==> config.mk <==
export PLATFORM = ihp-sg13g2
export DESIGN_NAME = roulette_spin_ctrl_flat
export DESIGN_NICKNAME = d
export VERILOG_FILES = /design/src/rtl/roulette_pkg.sv /design/src/rtl/roulette_spin_ctrl_if.sv /design/src/rtl/button_debounce.sv /design/src/rtl/roulette_spin_ctrl.sv /design/src/flat_wrapper.sv
export SDC_FILE = /design/constraint.sdc
export NUM_CORES = 1
export LEC_CHECK = 0
export ABC_AREA = 1
export BUFFER_PORTS_ARGS = -buffer_cell sg13g2_buf_2
export CAP_MARGIN = 10
export CELL_PAD_IN_SITES_DETAIL_PLACEMENT = 1
export CELL_PAD_IN_SITES_GLOBAL_PLACEMENT = 1
export CORE_MARGIN = 30
export CORE_UTILIZATION = 40
export DETAILED_ROUTE_END_ITERATION = 10
export PLACE_DENSITY_LB_ADDON = 0.1
export SYNTH_ARGS = -nofsm -noshare
export SYNTH_HDL_FRONTEND = slang
export SYNTH_HIERARCHICAL = 1
export SYNTH_SLANG_ARGS = --single-unit
==> constraint.sdc <==
create_clock -name clk -period 2.3 [get_ports clk]
set_clock_uncertainty 0.1 [all_clocks]
set_input_delay 0 -clock clk [delete_from_list [all_inputs] [get_ports clk]]
set_output_delay 0 -clock clk [all_outputs]
set_load 0.02 [all_outputs]
==> src/rtl/roulette_pkg.sv <==
// Shared types and constants for the roulette spin sequencer.
package roulette_pkg;

  typedef enum logic [1:0] {IDLE, SPIN, SLOW, HOLD} spin_state_t;

  localparam int NUM_LEDS_DEFAULT = 16;
  localparam int POS_W = $clog2(NUM_LEDS_DEFAULT);

  // Fibonacci LFSR x^16+x^14+x^13+x^11+1: taps on bits 15, 13, 12, 10.
  localparam logic [15:0] LFSR_SEED = 16'hACE1;
  localparam logic [15:0] LFSR_TAPS = 16'hB400;

  function automatic logic [15:0] lfsr_next(logic [15:0] v);
    return {v[14:0], ^(v & LFSR_TAPS)};
  endfunction

endpackage

==> src/rtl/roulette_spin_ctrl_if.sv <==
// Button input and display-side outputs of the spin sequencer.
interface roulette_spin_ctrl_if import roulette_pkg::*; #(
  parameter int NUM_LEDS = NUM_LEDS_DEFAULT
);
  localparam int PW = $clog2(NUM_LEDS);

  logic                button;
  logic [NUM_LEDS-1:0] external_leds;
  logic [PW-1:0]       result;
  logic                result_valid;
  logic                busy;
  spin_state_t         state_o;

  modport master (input button, output external_leds, result, result_valid, busy, state_o);
  modport slave  (output button, input external_leds, result, result_valid, busy, state_o);

endinterface

==> src/rtl/button_debounce.sv <==
// Two-flop synchronizer, stable-level debouncer and rising-edge press pulse.
module button_debounce #(
  parameter int DEBOUNCE_CYCLES = 1_000_000
) (
  input  logic clk,
  input  logic rst,
  input  logic button,
  output logic press
);
  localparam int CW = $clog2(DEBOUNCE_CYCLES + 1);

  logic          sync1, sync2, level;
  logic [CW-1:0] cnt;

  // NOTE: sequential state uses non-blocking (<=) so every flop samples pre-edge values.
  always_ff @(posedge clk) begin
    if (rst) begin
      sync1 <= 1'b0;
      sync2 <= 1'b0;
      level <= 1'b0;
      cnt   <= '0;
      press <= 1'b0;
    end else begin
      sync1 <= button;
      sync2 <= sync1;
      press <= 1'b0;
      // Any sample agreeing with the accepted level restarts the run.
      if (sync2 == level) begin
        cnt <= '0;
      end else if (cnt == CW'(DEBOUNCE_CYCLES - 1)) begin
        level <= sync2;
        press <= sync2;
        cnt   <= '0;
      end else begin
        cnt <= cnt + CW'(1);
      end
    end
  end

endmodule

==> src/rtl/roulette_spin_ctrl.sv <==
// Roulette ball chase: debounced press starts a spin that decelerates and
// stops on a pseudo-random pocket, then holds the result before re-arming.
module roulette_spin_ctrl import roulette_pkg::*; #(
  parameter int NUM_LEDS        = NUM_LEDS_DEFAULT,
  parameter int DEBOUNCE_CYCLES = 1_000_000,
  parameter int BASE_PERIOD     = 2_500_000,
  parameter int PERIOD_INC      = 1_500_000,
  parameter int MAX_PERIOD      = 25_000_000,
  parameter int MIN_STEPS       = 48,
  parameter int SLOW_STEPS      = 12,
  parameter int HOLD_CYCLES     = 200_000_000
) (
  input  logic                  clk,
  input  logic                  rst,
  roulette_spin_ctrl_if.master  bus
);
  localparam int PW     = $clog2(NUM_LEDS);
  localparam int STEP_W = $clog2(MIN_STEPS + 64);

  spin_state_t       state, state_next;
  logic              press;
  logic [15:0]       lfsr;
  logic [PW-1:0]     pos;
  logic [PW-1:0]     result;
  logic              result_valid;
  logic              have_result;
  logic [31:0]       timer, period, period_sat;
  logic [STEP_W-1:0] steps_left, steps_dec;
  logic              step;

  button_debounce #(.DEBOUNCE_CYCLES(DEBOUNCE_CYCLES)) u_debounce (
    .clk    (clk),
    .rst    (rst),
    .button (bus.button),
    .press  (press)
  );

  assign step      = (timer == period - 32'd1);
  assign steps_dec = steps_left - STEP_W'(1);
  // Compare against the headroom first so the add can never wrap.
  assign period_sat = (period > 32'(MAX_PERIOD - PERIOD_INC)) ? 32'(MAX_PERIOD)
                                                              : period + 32'(PERIOD_INC);

  always_ff @(posedge clk) begin
    if (rst) state <= IDLE;
    else     state <= state_next;
  end

  // NOTE: defaults first so no path through this block can infer a latch.
  always_comb begin
    state_next        = state;
    bus.busy          = (state != IDLE);
    bus.state_o       = state;
    bus.external_leds = '0;
    if (state != IDLE || have_result) bus.external_leds = NUM_LEDS'(1) << pos;
    unique case (state)
      IDLE: if (press) state_next = SPIN;
      SPIN: if (step) begin
        if (steps_dec == '0)                           state_next = HOLD;
        else if (steps_dec <= STEP_W'(SLOW_STEPS))     state_next = SLOW;
      end
      SLOW: if (step && steps_dec == '0)               state_next = HOLD;
      HOLD: if (timer == 32'(HOLD_CYCLES - 1))         state_next = IDLE;
      default: state_next = IDLE;
    endcase
  end

  always_ff @(posedge clk) begin
    if (rst) begin
      lfsr         <= LFSR_SEED;
      pos          <= '0;
      timer        <= '0;
      period       <= '0;
      steps_left   <= '0;
      result       <= '0;
      result_valid <= 1'b0;
      have_result  <= 1'b0;
    end else begin
      lfsr         <= lfsr_next(lfsr);
      result_valid <= 1'b0;
      unique case (state)
        IDLE: if (press) begin
          steps_left <= STEP_W'(MIN_STEPS) + STEP_W'(lfsr[5:0]);
          period     <= 32'(BASE_PERIOD);
          timer      <= '0;
        end
        SPIN, SLOW: if (step) begin
          timer      <= '0;
          pos        <= pos + PW'(1);
          steps_left <= steps_dec;
          // The step entering the slow window already lengthens the next interval.
          if (steps_dec <= STEP_W'(SLOW_STEPS)) period <= period_sat;
          if (steps_dec == '0) begin
            result       <= pos + PW'(1);
            result_valid <= 1'b1;
            have_result  <= 1'b1;
          end
        end else begin
          timer <= timer + 32'd1;
        end
        HOLD: timer <= timer + 32'd1;
        default: ;
      endcase
    end
  end

  assign bus.result       = result;
  assign bus.result_valid = result_valid;

endmodule

==> src/flat_wrapper.sv <==
// flat-port wrapper written by rule: the top's interface ports become plain ports
module roulette_spin_ctrl_flat import roulette_pkg::*;
#(
  parameter int NUM_LEDS        = NUM_LEDS_DEFAULT,
  parameter int DEBOUNCE_CYCLES = 1_000_000,
  parameter int BASE_PERIOD     = 2_500_000,
  parameter int PERIOD_INC      = 1_500_000,
  parameter int MAX_PERIOD      = 25_000_000,
  parameter int MIN_STEPS       = 48,
  parameter int SLOW_STEPS      = 12,
  parameter int HOLD_CYCLES     = 200_000_000
)
  (clk, rst, bus_button, bus_external_leds, bus_result, bus_result_valid, bus_busy, bus_state_o);
  roulette_spin_ctrl_if #(.NUM_LEDS(NUM_LEDS)) bus_i ();
  input  logic clk;
  input  logic rst;
  input wire logic [$bits(bus_i.button)-1:0] bus_button;
  output wire logic [$bits(bus_i.external_leds)-1:0] bus_external_leds;
  output wire logic [$bits(bus_i.result)-1:0] bus_result;
  output wire logic [$bits(bus_i.result_valid)-1:0] bus_result_valid;
  output wire logic [$bits(bus_i.busy)-1:0] bus_busy;
  output wire logic [$bits(bus_i.state_o)-1:0] bus_state_o;
  assign bus_i.button = bus_button;
  assign bus_external_leds = bus_i.external_leds;
  assign bus_result = bus_i.result;
  assign bus_result_valid = bus_i.result_valid;
  assign bus_busy = bus_i.busy;
  assign bus_state_o = bus_i.state_o;
  roulette_spin_ctrl #(.NUM_LEDS(NUM_LEDS), .DEBOUNCE_CYCLES(DEBOUNCE_CYCLES), .BASE_PERIOD(BASE_PERIOD), .PERIOD_INC(PERIOD_INC), .MAX_PERIOD(MAX_PERIOD), .MIN_STEPS(MIN_STEPS), .SLOW_STEPS(SLOW_STEPS), .HOLD_CYCLES(HOLD_CYCLES)) u_core (.clk(clk), .rst(rst), .bus(bus_i));
endmodule
==> metrics, run 1 <==
outcome finished with violations; failing checks max-fanout violations, negative setup slack; total number of vias 6363; wire length of the first global-routing pass 41.5 mm; Setup WS post-layout -0.123 ns; crit path DAT 2.50 ns; Slew @ Worst Pin 0.382 ns; die height 238 um; CTS Buf Count 17; clock-pin slew on the worst setup and hold paths 0.03 ns; Setup Viol. Count Final 57; share of cells above drive strength 1 16.5%; top cells by area, synth dfrbpq_1, nand2_1, nor2_1; number of max-cap violations 0; Netlist cell types 32; vias per cell 5.39; P_leak 0.913 uW; relative slew slack 84.8%; Mean Syn Cell Area 13.6 um^2; vias in the first global route 6930; CTS tree done; CP Launch Type register; #FFs+latches synth 111; filler instances 2247; Synth area leader dfrbpq_1; Die Width 238 um; Setup CP Type reg2reg; Final Hold Viols 0; n_diodes 0; largest family of logic cells by synthesized area simple AND/OR/NAND/NOR gates; DRT iter0 DRCs 195; XOR/XNOR Fraction of Synth Area 4.48%; antenna-violating nets left 0; pin count of the biggest net entering global routing 17; post-synthesis simple-gate area fraction 35.8%; io pins 27; count of input and output buffers 26; final instance area 15400 um^2; Synth Flop Type dfrbpq_1; Area Overhead vs Synth 22.1%; pins over their fanout limit 1; Initial Utilization 41.0%; total gr overflow 0; post-route minimum period 2.42 ns; clock latency on the worst-skew pair 0.31 ns; final max-slew violation count 0; WL final 25.6 mm; critical path capture point type register; CTS H-tree depth 4; complex-gate fraction of the synthesized area 7.66%; WL Metal4 336 um; HP Class in2reg; Synth top area share 43.1%; Core Box Area 30800 um^2; mux contribution to synthesized area 0%; DRC Markers 0; dpl hpwl 20.3 mm; DIE AREA 56500 um^2; cell count after placement 1146; post-placement cell area 14200 um^2; initial antenna violation count 0; Clock Path Buffers 2; Worst Path Required 2.38 ns; Total Routing Usage GR 6.06%; Metal3 wire len 10.9 mm; most numerous cell in the Yosys netlist nand2_1; most common library cells after synthesis nand2_1, inv_1, dfrbpq_1; Mapped Cells 928; Metal2 wire length 14.4 mm; WL/cell 21.7 um; Peak VDD IR 0.0335 V; fin cells 1181; Peak Freq 413 MHz; pwr dens 280 nW/um^2; sequential area share after synthesis 43.1%; 1st-pass router iterations 4; RSZ-0062 raised after global routing true; Cell Rows 46; Root Buffer buf_8; fin nets 1185; Netlist Area Pre-Place 12600 um^2; CTS Sinks 111; RD Place Congestion 0.506; Critical Path Fanout Max 6; Ys Warns 5; Tapcells 0; Final Cycle Share 105%
## cells by family after synthesis
| group | after synthesis |
|---|---|
| xor gates and xnor gates | 39 |
| other | 2 |
| DFF | 111 |
| buffers and inverters | 160 |
| AOI/OAI and AO/OA | 104 |
| and+or+nand+nor | 512 |
## through the flow
step / total power, uW / utilization (%) / hold WS [ns] / setup WS (ns) / setup TNS [ns]
5_1_grt: 4430 / 50.1 / 0.0892 / -0.316 / -16.76
3_3_place_gp: 2720 / 46.1 / 0.0547 / -0.0963 / -2.83
6_report: 4310 / 50.1 / 0.122 / -0.123 / -4.01
4_1_cts: 4350 / 49.4 / 0.0945 / -0.0447 / -1.03
3_5_place_dp: 2720 / 46.1 / 0.0567 / -0.150 / -5.75
2_1_floorplan: 2700 / - / -0.0472 / -0.00886 / -0.0900
## registers in the layout, summed over array words and instances, names as in the netlist
register                 flops
u_core/u_debounce/level      1
u_core/u_debounce/sync1      1
u_core/bus.result_valid      1
u_core/period               20
u_core/have_result           1
u_core/u_debounce/press      1
u_core/lfsr                 16
u_core/u_debounce/cnt       20
u_core/pos                   4
u_core/bus.state_o           2
u_core/bus.result            4
u_core/timer                32
u_core/u_debounce/sync2      1
u_core/steps_left            7
## worst max-delay path, stage by stage, from the launching register on
cell,delay [ns]
dfrbpq_2,0.19
nor3_2,0.12
nand4_1,0.12
buf_2,0.11
nor3_2,0.11
buf_1,0.10
nand3_1,0.09
nor2_1,0.10
nand2_2,0.07
buf_1,0.08
nand3_1,0.05
nand2_1,0.10
nor3_2,0.11
nand3_1,0.08
nor2b_1,0.07
nand3_1,0.14
nand2_2,0.10
nand3_1,0.11
buf_4,0.12
buf_2,0.10
nand2_2,0.04
nand2_2,0.05
nor2_2,0.04
## cell type report
type | instances | area, um^2 | share of cell area [%]
Clock inverter | 1 | 5.44 | 0.0353
Tie cell | 111 | 806 | 5.22
Inverter | 123 | 688 | 4.46
Multi-Input combinational cell | 655 | 6250 | 40.5
Sequential cell | 111 | 5440 | 35.3
Clock buffer | 17 | 749 | 4.86
Timing Repair Buffer | 163 | 1490 | 9.67
## routing by layer
metal	up-vias	global-route usage, %	share of wire [%]
Metal4	0	0.0758	1.3
Metal1	3496	-	-
Metal2	2825	15.2	56
Metal5	-	0	0
Metal3	42	9.56	43
## final timing paths
check	startpoint	to	slack, ns	depth (start not counted)
min reg2reg	u_core/u_debounce/sync1	u_core/u_debounce/sync2	0.16	1
max	u_core/period[5]	u_core/period[12]	-0.12	22
max reg2reg	u_core/period[5]	u_core/period[12]	-0.12	22
min	bus_button	u_core/u_debounce/sync1	0.12	3
## where the power goes
| part | internal [uW] | switching [uW] | total, uW |
|---|---|---|---|
| Sequential | 2620 | 5.16 | 2630 |
| Combinational | 22.7 | 52.6 | 75.4 |
| Clock | 1040 | 566 | 1610 |
## placed cells by master, fill, tap and decap left out, types with 3 or more instances in the layout
master    synthesis  final
nand2b_1         12     12
nor2_2           23     32
nor4_1           12     11
buf_2             5     41
xnor2_1          34     34
nor3_1           51     39
buf_16            2     17
nor2_1          101     92
xor2_1            5      5
buf_8             3     11
tiehi             2    111
nand2_1         142    131
dfrbpq_1        111    110
a21o_1            4      4
inv_1           117    118
o21ai_1          41     41
inv_2             4      4
nand2_2          41     52
nand4_1          35     35
nand3b_1          3      3
nand3_1          54     54
buf_1            22    107
nor2b_1          21     20
nor3_2           13     25
a21oi_2           1      5
a21oi_1          56     52
## timing repair
item | in CTS | in global routing
pin swaps | 9 | 13
setup buffers | 10 | 7
cloned | 0 | 0
gates resized for setup | 28 | 31
setup endpoints to repair | 61 | 71
hold endpoints to repair | 14 | 0
hold buffers | 2 | 0
(Power assumes the default switching activity.)
==> run 2, diff against run 1 <==
--- a/config.mk
+++ b/config.mk
@@ -8,12 +8,9 @@
 export ABC_AREA = 1
 export BUFFER_PORTS_ARGS = -buffer_cell sg13g2_buf_2
 export CAP_MARGIN = 10
-export CELL_PAD_IN_SITES_DETAIL_PLACEMENT = 1
-export CELL_PAD_IN_SITES_GLOBAL_PLACEMENT = 1
 export CORE_MARGIN = 30
 export CORE_UTILIZATION = 40
 export DETAILED_ROUTE_END_ITERATION = 10
-export PLACE_DENSITY_LB_ADDON = 0.1
 export SYNTH_ARGS = -nofsm -noshare
 export SYNTH_HDL_FRONTEND = slang
 export SYNTH_HIERARCHICAL = 1
==> run 2 against run 1 <==
Compared with the run above: the flow still finishes with violations (max-fanout violations, negative setup slack); sequential power about the same; non-clock buffer count decreased by 15; cell count decreased by 1.3%; combinational power increased by 8.2%; via count decreased by 2.6%; setup slack improved by 0.079 ns; total power decreased by 0.42%; critical path depth increased by 1; die area unchanged; sequential share of layout area decreased by 0.13 points; critical endpoint is now u_core/steps_left[4]; highest routed layer is now Metal5.
==> metrics, run 2 (synthesis results as in run 1) <==
outcome finished with violations; failing checks max-fanout violations, negative setup slack; most frequent cells in the layout nand2_1, inv_1, tiehi; n_diodes 0; Area Overhead vs Synth 22.6%; Multi-input gate area 6320 um^2; WP buf/inv 7; CP Launch Type register; Tapcells 0; max FFs per register 32; crit-path cells nor3_2 > nand4_1 > buf_2 > nor3_2 > buf_2 > nand3_1 > buf_2 > buf_1 > nand2_1 > nand3_1 > nand2_2 > nand2_2 > nor3_2 > nand3_1 > nor2b_1 > nand3_1 > nand2_2 > buf_1 > nand2_2 > nand2_2 > buf_8 > buf_1 > o21ai_1; Total Routing Usage GR 5.20%; wire length of the first global-routing pass 35.4 mm; Setup CP Type reg2reg; Peak Freq 427 MHz; Cell Rows 46; DRT iter0 DRCs 262; Largest regs u_core/timer x32, u_core/period x20, u_core/u_debounce/cnt x20; Peak VDD IR 0.00781 V; Crit path max-delay family simple AND/OR/NAND/NOR gates; Root Buffer buf_8; Hold Path Cell Cnt 3; register name with the most flops u_core/timer; final max-slew violation count 0; post-layout utilization of the core 50.3%; die height 238 um; WL/cell 19.1 um; clock latency on the worst-skew pair 0.31 ns; most used cell, CP nand2_2; Setup TNS -0.301 ns; antenna-violating nets left 0; fin nets 1170; Clock Path Buffers 2; Slew @ Worst Pin 0.398 ns; Hold Path Origin bus_button; Core Box Area 30800 um^2; CTS Buf Count 17; critical path capture point type register; WL Metal4 582 um; io pins 27; Critical Path Fanout Max 5; HP Class in2reg; Final Hold Viols 0; 1st-pass router iterations 4; worst reg2reg path depth 23; Setup WS post-layout -0.0444 ns; pins over their fanout limit 1; r2r setup slk -0.04 ns; crit path DAT 2.43 ns; crit-path max cell delay 0.19 ns; storage element area 5440 um^2; worst reg2reg endpoint u_core/steps_left[4]; pwr dens 277 nW/um^2; Initial Utilization 41.0%; Final Cycle Share 102%; CTS Sinks 111; DIE AREA 56500 um^2; clock-pin slew on the worst setup and hold paths 0.03 ns; Setup Viol. Count Final 17; filler instances 1832; Metal3 wire len 9.71 mm; total number of vias 6195; share of cells above drive strength 1 18.8%; commonest non-fill, non-tap cell in the layout nand2_1; RSZ-0062 raised after global routing true; relative slew slack 84.1%; DRC Markers 0; pre-CTS setup slack -0.0467 ns; dpl hpwl 17.3 mm; pin count of the biggest net entering global routing 17; post-route minimum period 2.34 ns; R2R Path Start u_core/period[5]; initial antenna violation count 0; Die Width 238 um; CTS tree done; Slowest cell on crit path dfrbpq_2; RD Place Congestion 0.464; CTS H-tree depth 4; WL final 22.3 mm; vias per cell 5.31; P_leak 1.03 uW; count of input and output buffers 26; Metal2 wire length 12.0 mm; total gr overflow 0; vias in the first global route 6150; Worst Path Required 2.38 ns; number of max-cap violations 0; hold path endpoint u_core/u_debounce/sync1
run 2: cell count changes in the layout (fill, tap and decap cells not counted), sizes merged:
cell  previous run  this run
buf            178       163
run 2: metal layers:
layer	track usage [%]	vias up	part of all wire, %
Metal1	-	3444	-
Metal5	0	-	0.0045
Metal2	12.2	2650	54
Metal4	0.174	2	2.6
Metal3	8.78	99	44
run 2: repair_timing:
| item | CTS | global route |
|---|---|---|
| setup buffers | 4 | 25 |
| resized for setup | 14 | 79 |
| cloned | 0 | 0 |
| endpoints found under the hold margin | 10 | 0 |
| hold buffers | 2 | 0 |
| pin swaps | 6 | 29 |
| setup endpoints to repair | 61 | 71 |
run 2: stage by stage:
stage | cell area (um^2) | hold slack, ns | cells | total power [uW]
after global placement | 14000 | 0.0557 | 1124 | 2720
after global routing | 15500 | 0.0981 | 1166 | 4420
after CTS | 14900 | 0.0979 | 1148 | 4330
after floorplan | 13400 | -0.0472 | 1037 | 2700
after detailed placement | 14000 | 0.0562 | 1124 | 2720
final | 15500 | 0.125 | 1166 | 4300
run 2: worst max path at each step:
stage                     startpoint              endpoint  slack, ns  depth (start not counted)
CTS                 u_core/period[7]     u_core/period[11]      -0.02                         19
floorplan           u_core/period[5]     u_core/period[16]     -0.009                         22
finish              u_core/period[5]  u_core/steps_left[4]      -0.04                         23
global route        u_core/period[5]  u_core/bus.result[3]      -0.25                         22
detailed placement  u_core/period[7]     u_core/period[19]      -0.05                         20
global placement    u_core/period[8]     u_core/period[16]     -0.004                         20
run 2: layout make-up:
class,count,share of cell area (%)
inverter,123,4.51
tie,111,5.20
timing repair buffer,148,9.47
sequential,111,35.1
clock inverter,1,0.0352
multi-input combinational,655,40.8
clock buffer,17,4.84
run 2: worst register-to-register path: cells and delay by family, from the launching register on:
kind                   cells  stage delay, ns
AOI/OAI and AO/OA          1            0.06
and+or+nand+nor           15            1.20
buffers and inverters      7            0.68
DFF                        1            0.19
run 2: where the power goes:
| part | internal (uW) | switching (uW) | total (uW) |
|---|---|---|---|
| Sequential | 2620 | 5.32 | 2630 |
| Clock | 1040 | 541 | 1590 |
| Combinational | 29.0 | 52.5 | 81.6 |
==> run 3, diff against run 2 <==
--- a/config.mk
+++ b/config.mk
@@ -5,7 +5,6 @@
 export SDC_FILE = /design/constraint.sdc
 export NUM_CORES = 1
 export LEC_CHECK = 0
-export ABC_AREA = 1
 export BUFFER_PORTS_ARGS = -buffer_cell sg13g2_buf_2
 export CAP_MARGIN = 10
 export CORE_MARGIN = 30
==> constraint.sdc (replaced) <==
create_clock -name clk -period 2.7 [get_ports clk]
set_clock_uncertainty 0.1 [all_clocks]
set_input_delay 0 -clock clk [delete_from_list [all_inputs] [get_ports clk]]
set_output_delay 0 -clock clk [all_outputs]
set_load 0.02 [all_outputs]
==> run 3 against run 2 <==
Compared with the run above: the flow finishes with violations (max-fanout violations); synthesized cell count is 7.4% lower; maximum frequency is 3.8% lower; critical path depth is 13 lower; global-route usage is 0.39 points higher; cell count is 14% lower.
==> metrics, run 3 <==
most frequent cells in the layout nor2_1, dfrbpq_1, tiehi; Largest regs u_core/timer x32, u_core/period x20, u_core/u_debounce/cnt x20; commonest non-fill, non-tap cell in the layout nor2_1; Setup Viol. Count Final 0; Area Overhead vs Synth 12.8%; Netlist Area Pre-Place 12700 um^2; Final Hold Viols 0; CTS Buf Count 17; Worst Path Required 2.78 ns; Synth area leader dfrbpq_1; Netlist cell types 38; Tapcells 0; fin cells 1004; count of input and output buffers 26; relative slew slack 85.3%; fin nets 1008; Slew @ Worst Pin 0.369 ns; antenna-violating nets left 0; Setup CP Type reg2reg; Cell Rows 47; pin count of the biggest net entering global routing 17; filler instances 1940; Peak VDD IR 0.00727 V; sequential area share after synthesis 42.8%; Critical Path Fanout Max 7; top cells by area, synth dfrbpq_1, nor2_1, o21ai_1; DIE AREA 56700 um^2; R2R Path Start u_core/period[6]; Ys Warns 5; most common library cells after synthesis nor2_1, dfrbpq_1, o21ai_1; pwr dens 255 nW/um^2; final instance area 14300 um^2; Power Total 3660 uW; vias per cell 6.09; n_diodes 0; failing checks max-fanout violations; CP Launch Point u_core/period[6]; Mapped Cells 859; r2r setup slk 0.26 ns; HP Class in2reg; Clock Path Buffers 2; Synth Flop Type dfrbpq_1; final max-slew violation count 0; clock-pin slew on the worst setup and hold paths 0.03 ns; worst reg2reg path depth 10; outcome finished with violations; crit-path cells nor4_2 > nand3_1 > nor3_1 > mux2_1 > and4_1 > nand3_1 > o21ai_1 > a21o_1 > buf_2 > o21ai_1; total gr overflow 0; Die Width 238 um; dpl hpwl 18.5 mm; max FFs per register 32; Final Cycle Share 90.2%; vias in the first global route 6114; crit-path max cell delay 0.33 ns; #FFs+latches synth 111; Multi-input gate area 6480 um^2; post-placement cell area 13500 um^2; Synth top area share 42.8%; io pins 27; Core Box Area 31600 um^2; critical path capture point type register; Hold Path Origin bus_button; post-layout utilization of the core 45.4%; CTS Sinks 111; DRT iter0 DRCs 302; most numerous cell in the Yosys netlist nor2_1; WL final 23.6 mm; Root Buffer buf_8; CTS tree done; P_leak 1.13 uW; 1st-pass router iterations 4; Total Routing Usage GR 5.59%; CTS resizes 0; total number of vias 6115; die height 238 um; wire length of the first global-routing pass 38.2 mm; CTS H-tree depth 4; Setup TNS 0 ns; Initial Utilization 40.2%; clock latency on the worst-skew pair 0.31 ns; RSZ-0062 raised after global routing false; WL/cell 23.5 um; register name with the most flops u_core/timer; initial antenna violation count 0; cell count after placement 983; storage element area 5440 um^2; share of cells above drive strength 1 5.88%; RD Place Congestion 0.471; post-route minimum period 2.44 ns; pins over their fanout limit 1; DRC Markers 0; number of max-cap violations 0; Hold Path Cell Cnt 3; Slowest cell on crit path nor4_2; Mean Syn Cell Area 14.8 um^2; crit path DAT 2.52 ns; Peak Freq 410 MHz; CP Launch Type register
-- run 3: cell types whose count changed in the layout (fill, tap and decap cells not counted), sizes merged, moves of 22 or more --
cell    delta
o21ai     +24
nand2    -119
nor3      -27
inv       -97
a21oi     -25
and2      +24
a221oi    +27
nand2b    +22
buf       -61
-- run 3: critical path, delay by kind of cell (launching register included) --
family | cells | cell delay (ns)
AOI/OAI and AO/OA | 3 | 0.49
and+or+nand+nor | 5 | 1.13
muxes | 1 | 0.15
buffers and inverters | 1 | 0.18
DFF | 1 | 0.26
-- run 3: cells by family (layout without fill, tap and decap cells) --
group | Yosys count | count (layout) | synth area share (%)
xor gates and xnor gates | 62 | 62 | 7.09
and+or+nand+nor | 443 | 443 | 31.5
AOI/OAI and AO/OA | 141 | 141 | 11.7
other | 2 | 111 | 0.114
muxes | 5 | 5 | 0.729
DFF | 111 | 111 | 42.8
buffers and inverters | 95 | 131 | 6.02
-- run 3: through the flow --
step                      hold slack [ns]  setup WS, ns
after detailed placement           0.0573         0.279
after global routing               0.0937        0.0747
after floorplan                   -0.0473         0.562
final                               0.126         0.264
after global placement             0.0549         0.312
after CTS                           0.103         0.258
-- run 3: repair_timing --
item                       in CTS  in global routing
hold endpoints to repair        9                  0
setup endpoints to repair       0                  6
hold buffers                    2                  0
setup buffers                   0                  1
-- run 3: area by class of cell --
class                           count  area share [%]
Clock buffer                       17            5.23
Multi-Input combinational cell    651            45.2
Inverter                           26           0.988
Tie cell                          111            5.62
Clock inverter                      1          0.0380
Timing Repair Buffer               87            4.94
Sequential cell                   111            38.0
-- run 3: power breakdown --
part	total [uW]	switching, uW	internal [uW]
clock network	1360	468	889
logic	62.0	43.8	18.2
registers	2240	4.85	2240
total	3660	517	3140
-- run 3: routing by layer --
metal   vias to the layer above  part of all wire (%)  global-route usage, %  wire length [um]
Metal3                      138                    43                   8.85             10300
Metal5                        -                 0.064                      0                15
Metal4                        2                   2.6                 0.0303               617
Metal2                     2755                    54                   14.0             12700
Metal1                     3220                     -                      -                 -
-- run 3: path summary, 6_finish.rpt --
path | to
worst min-delay path | u_core/u_debounce/sync1
worst max register to register | u_core/timer[28]
worst max-delay path | u_core/timer[28]
worst min register to register | u_core/lfsr[12]
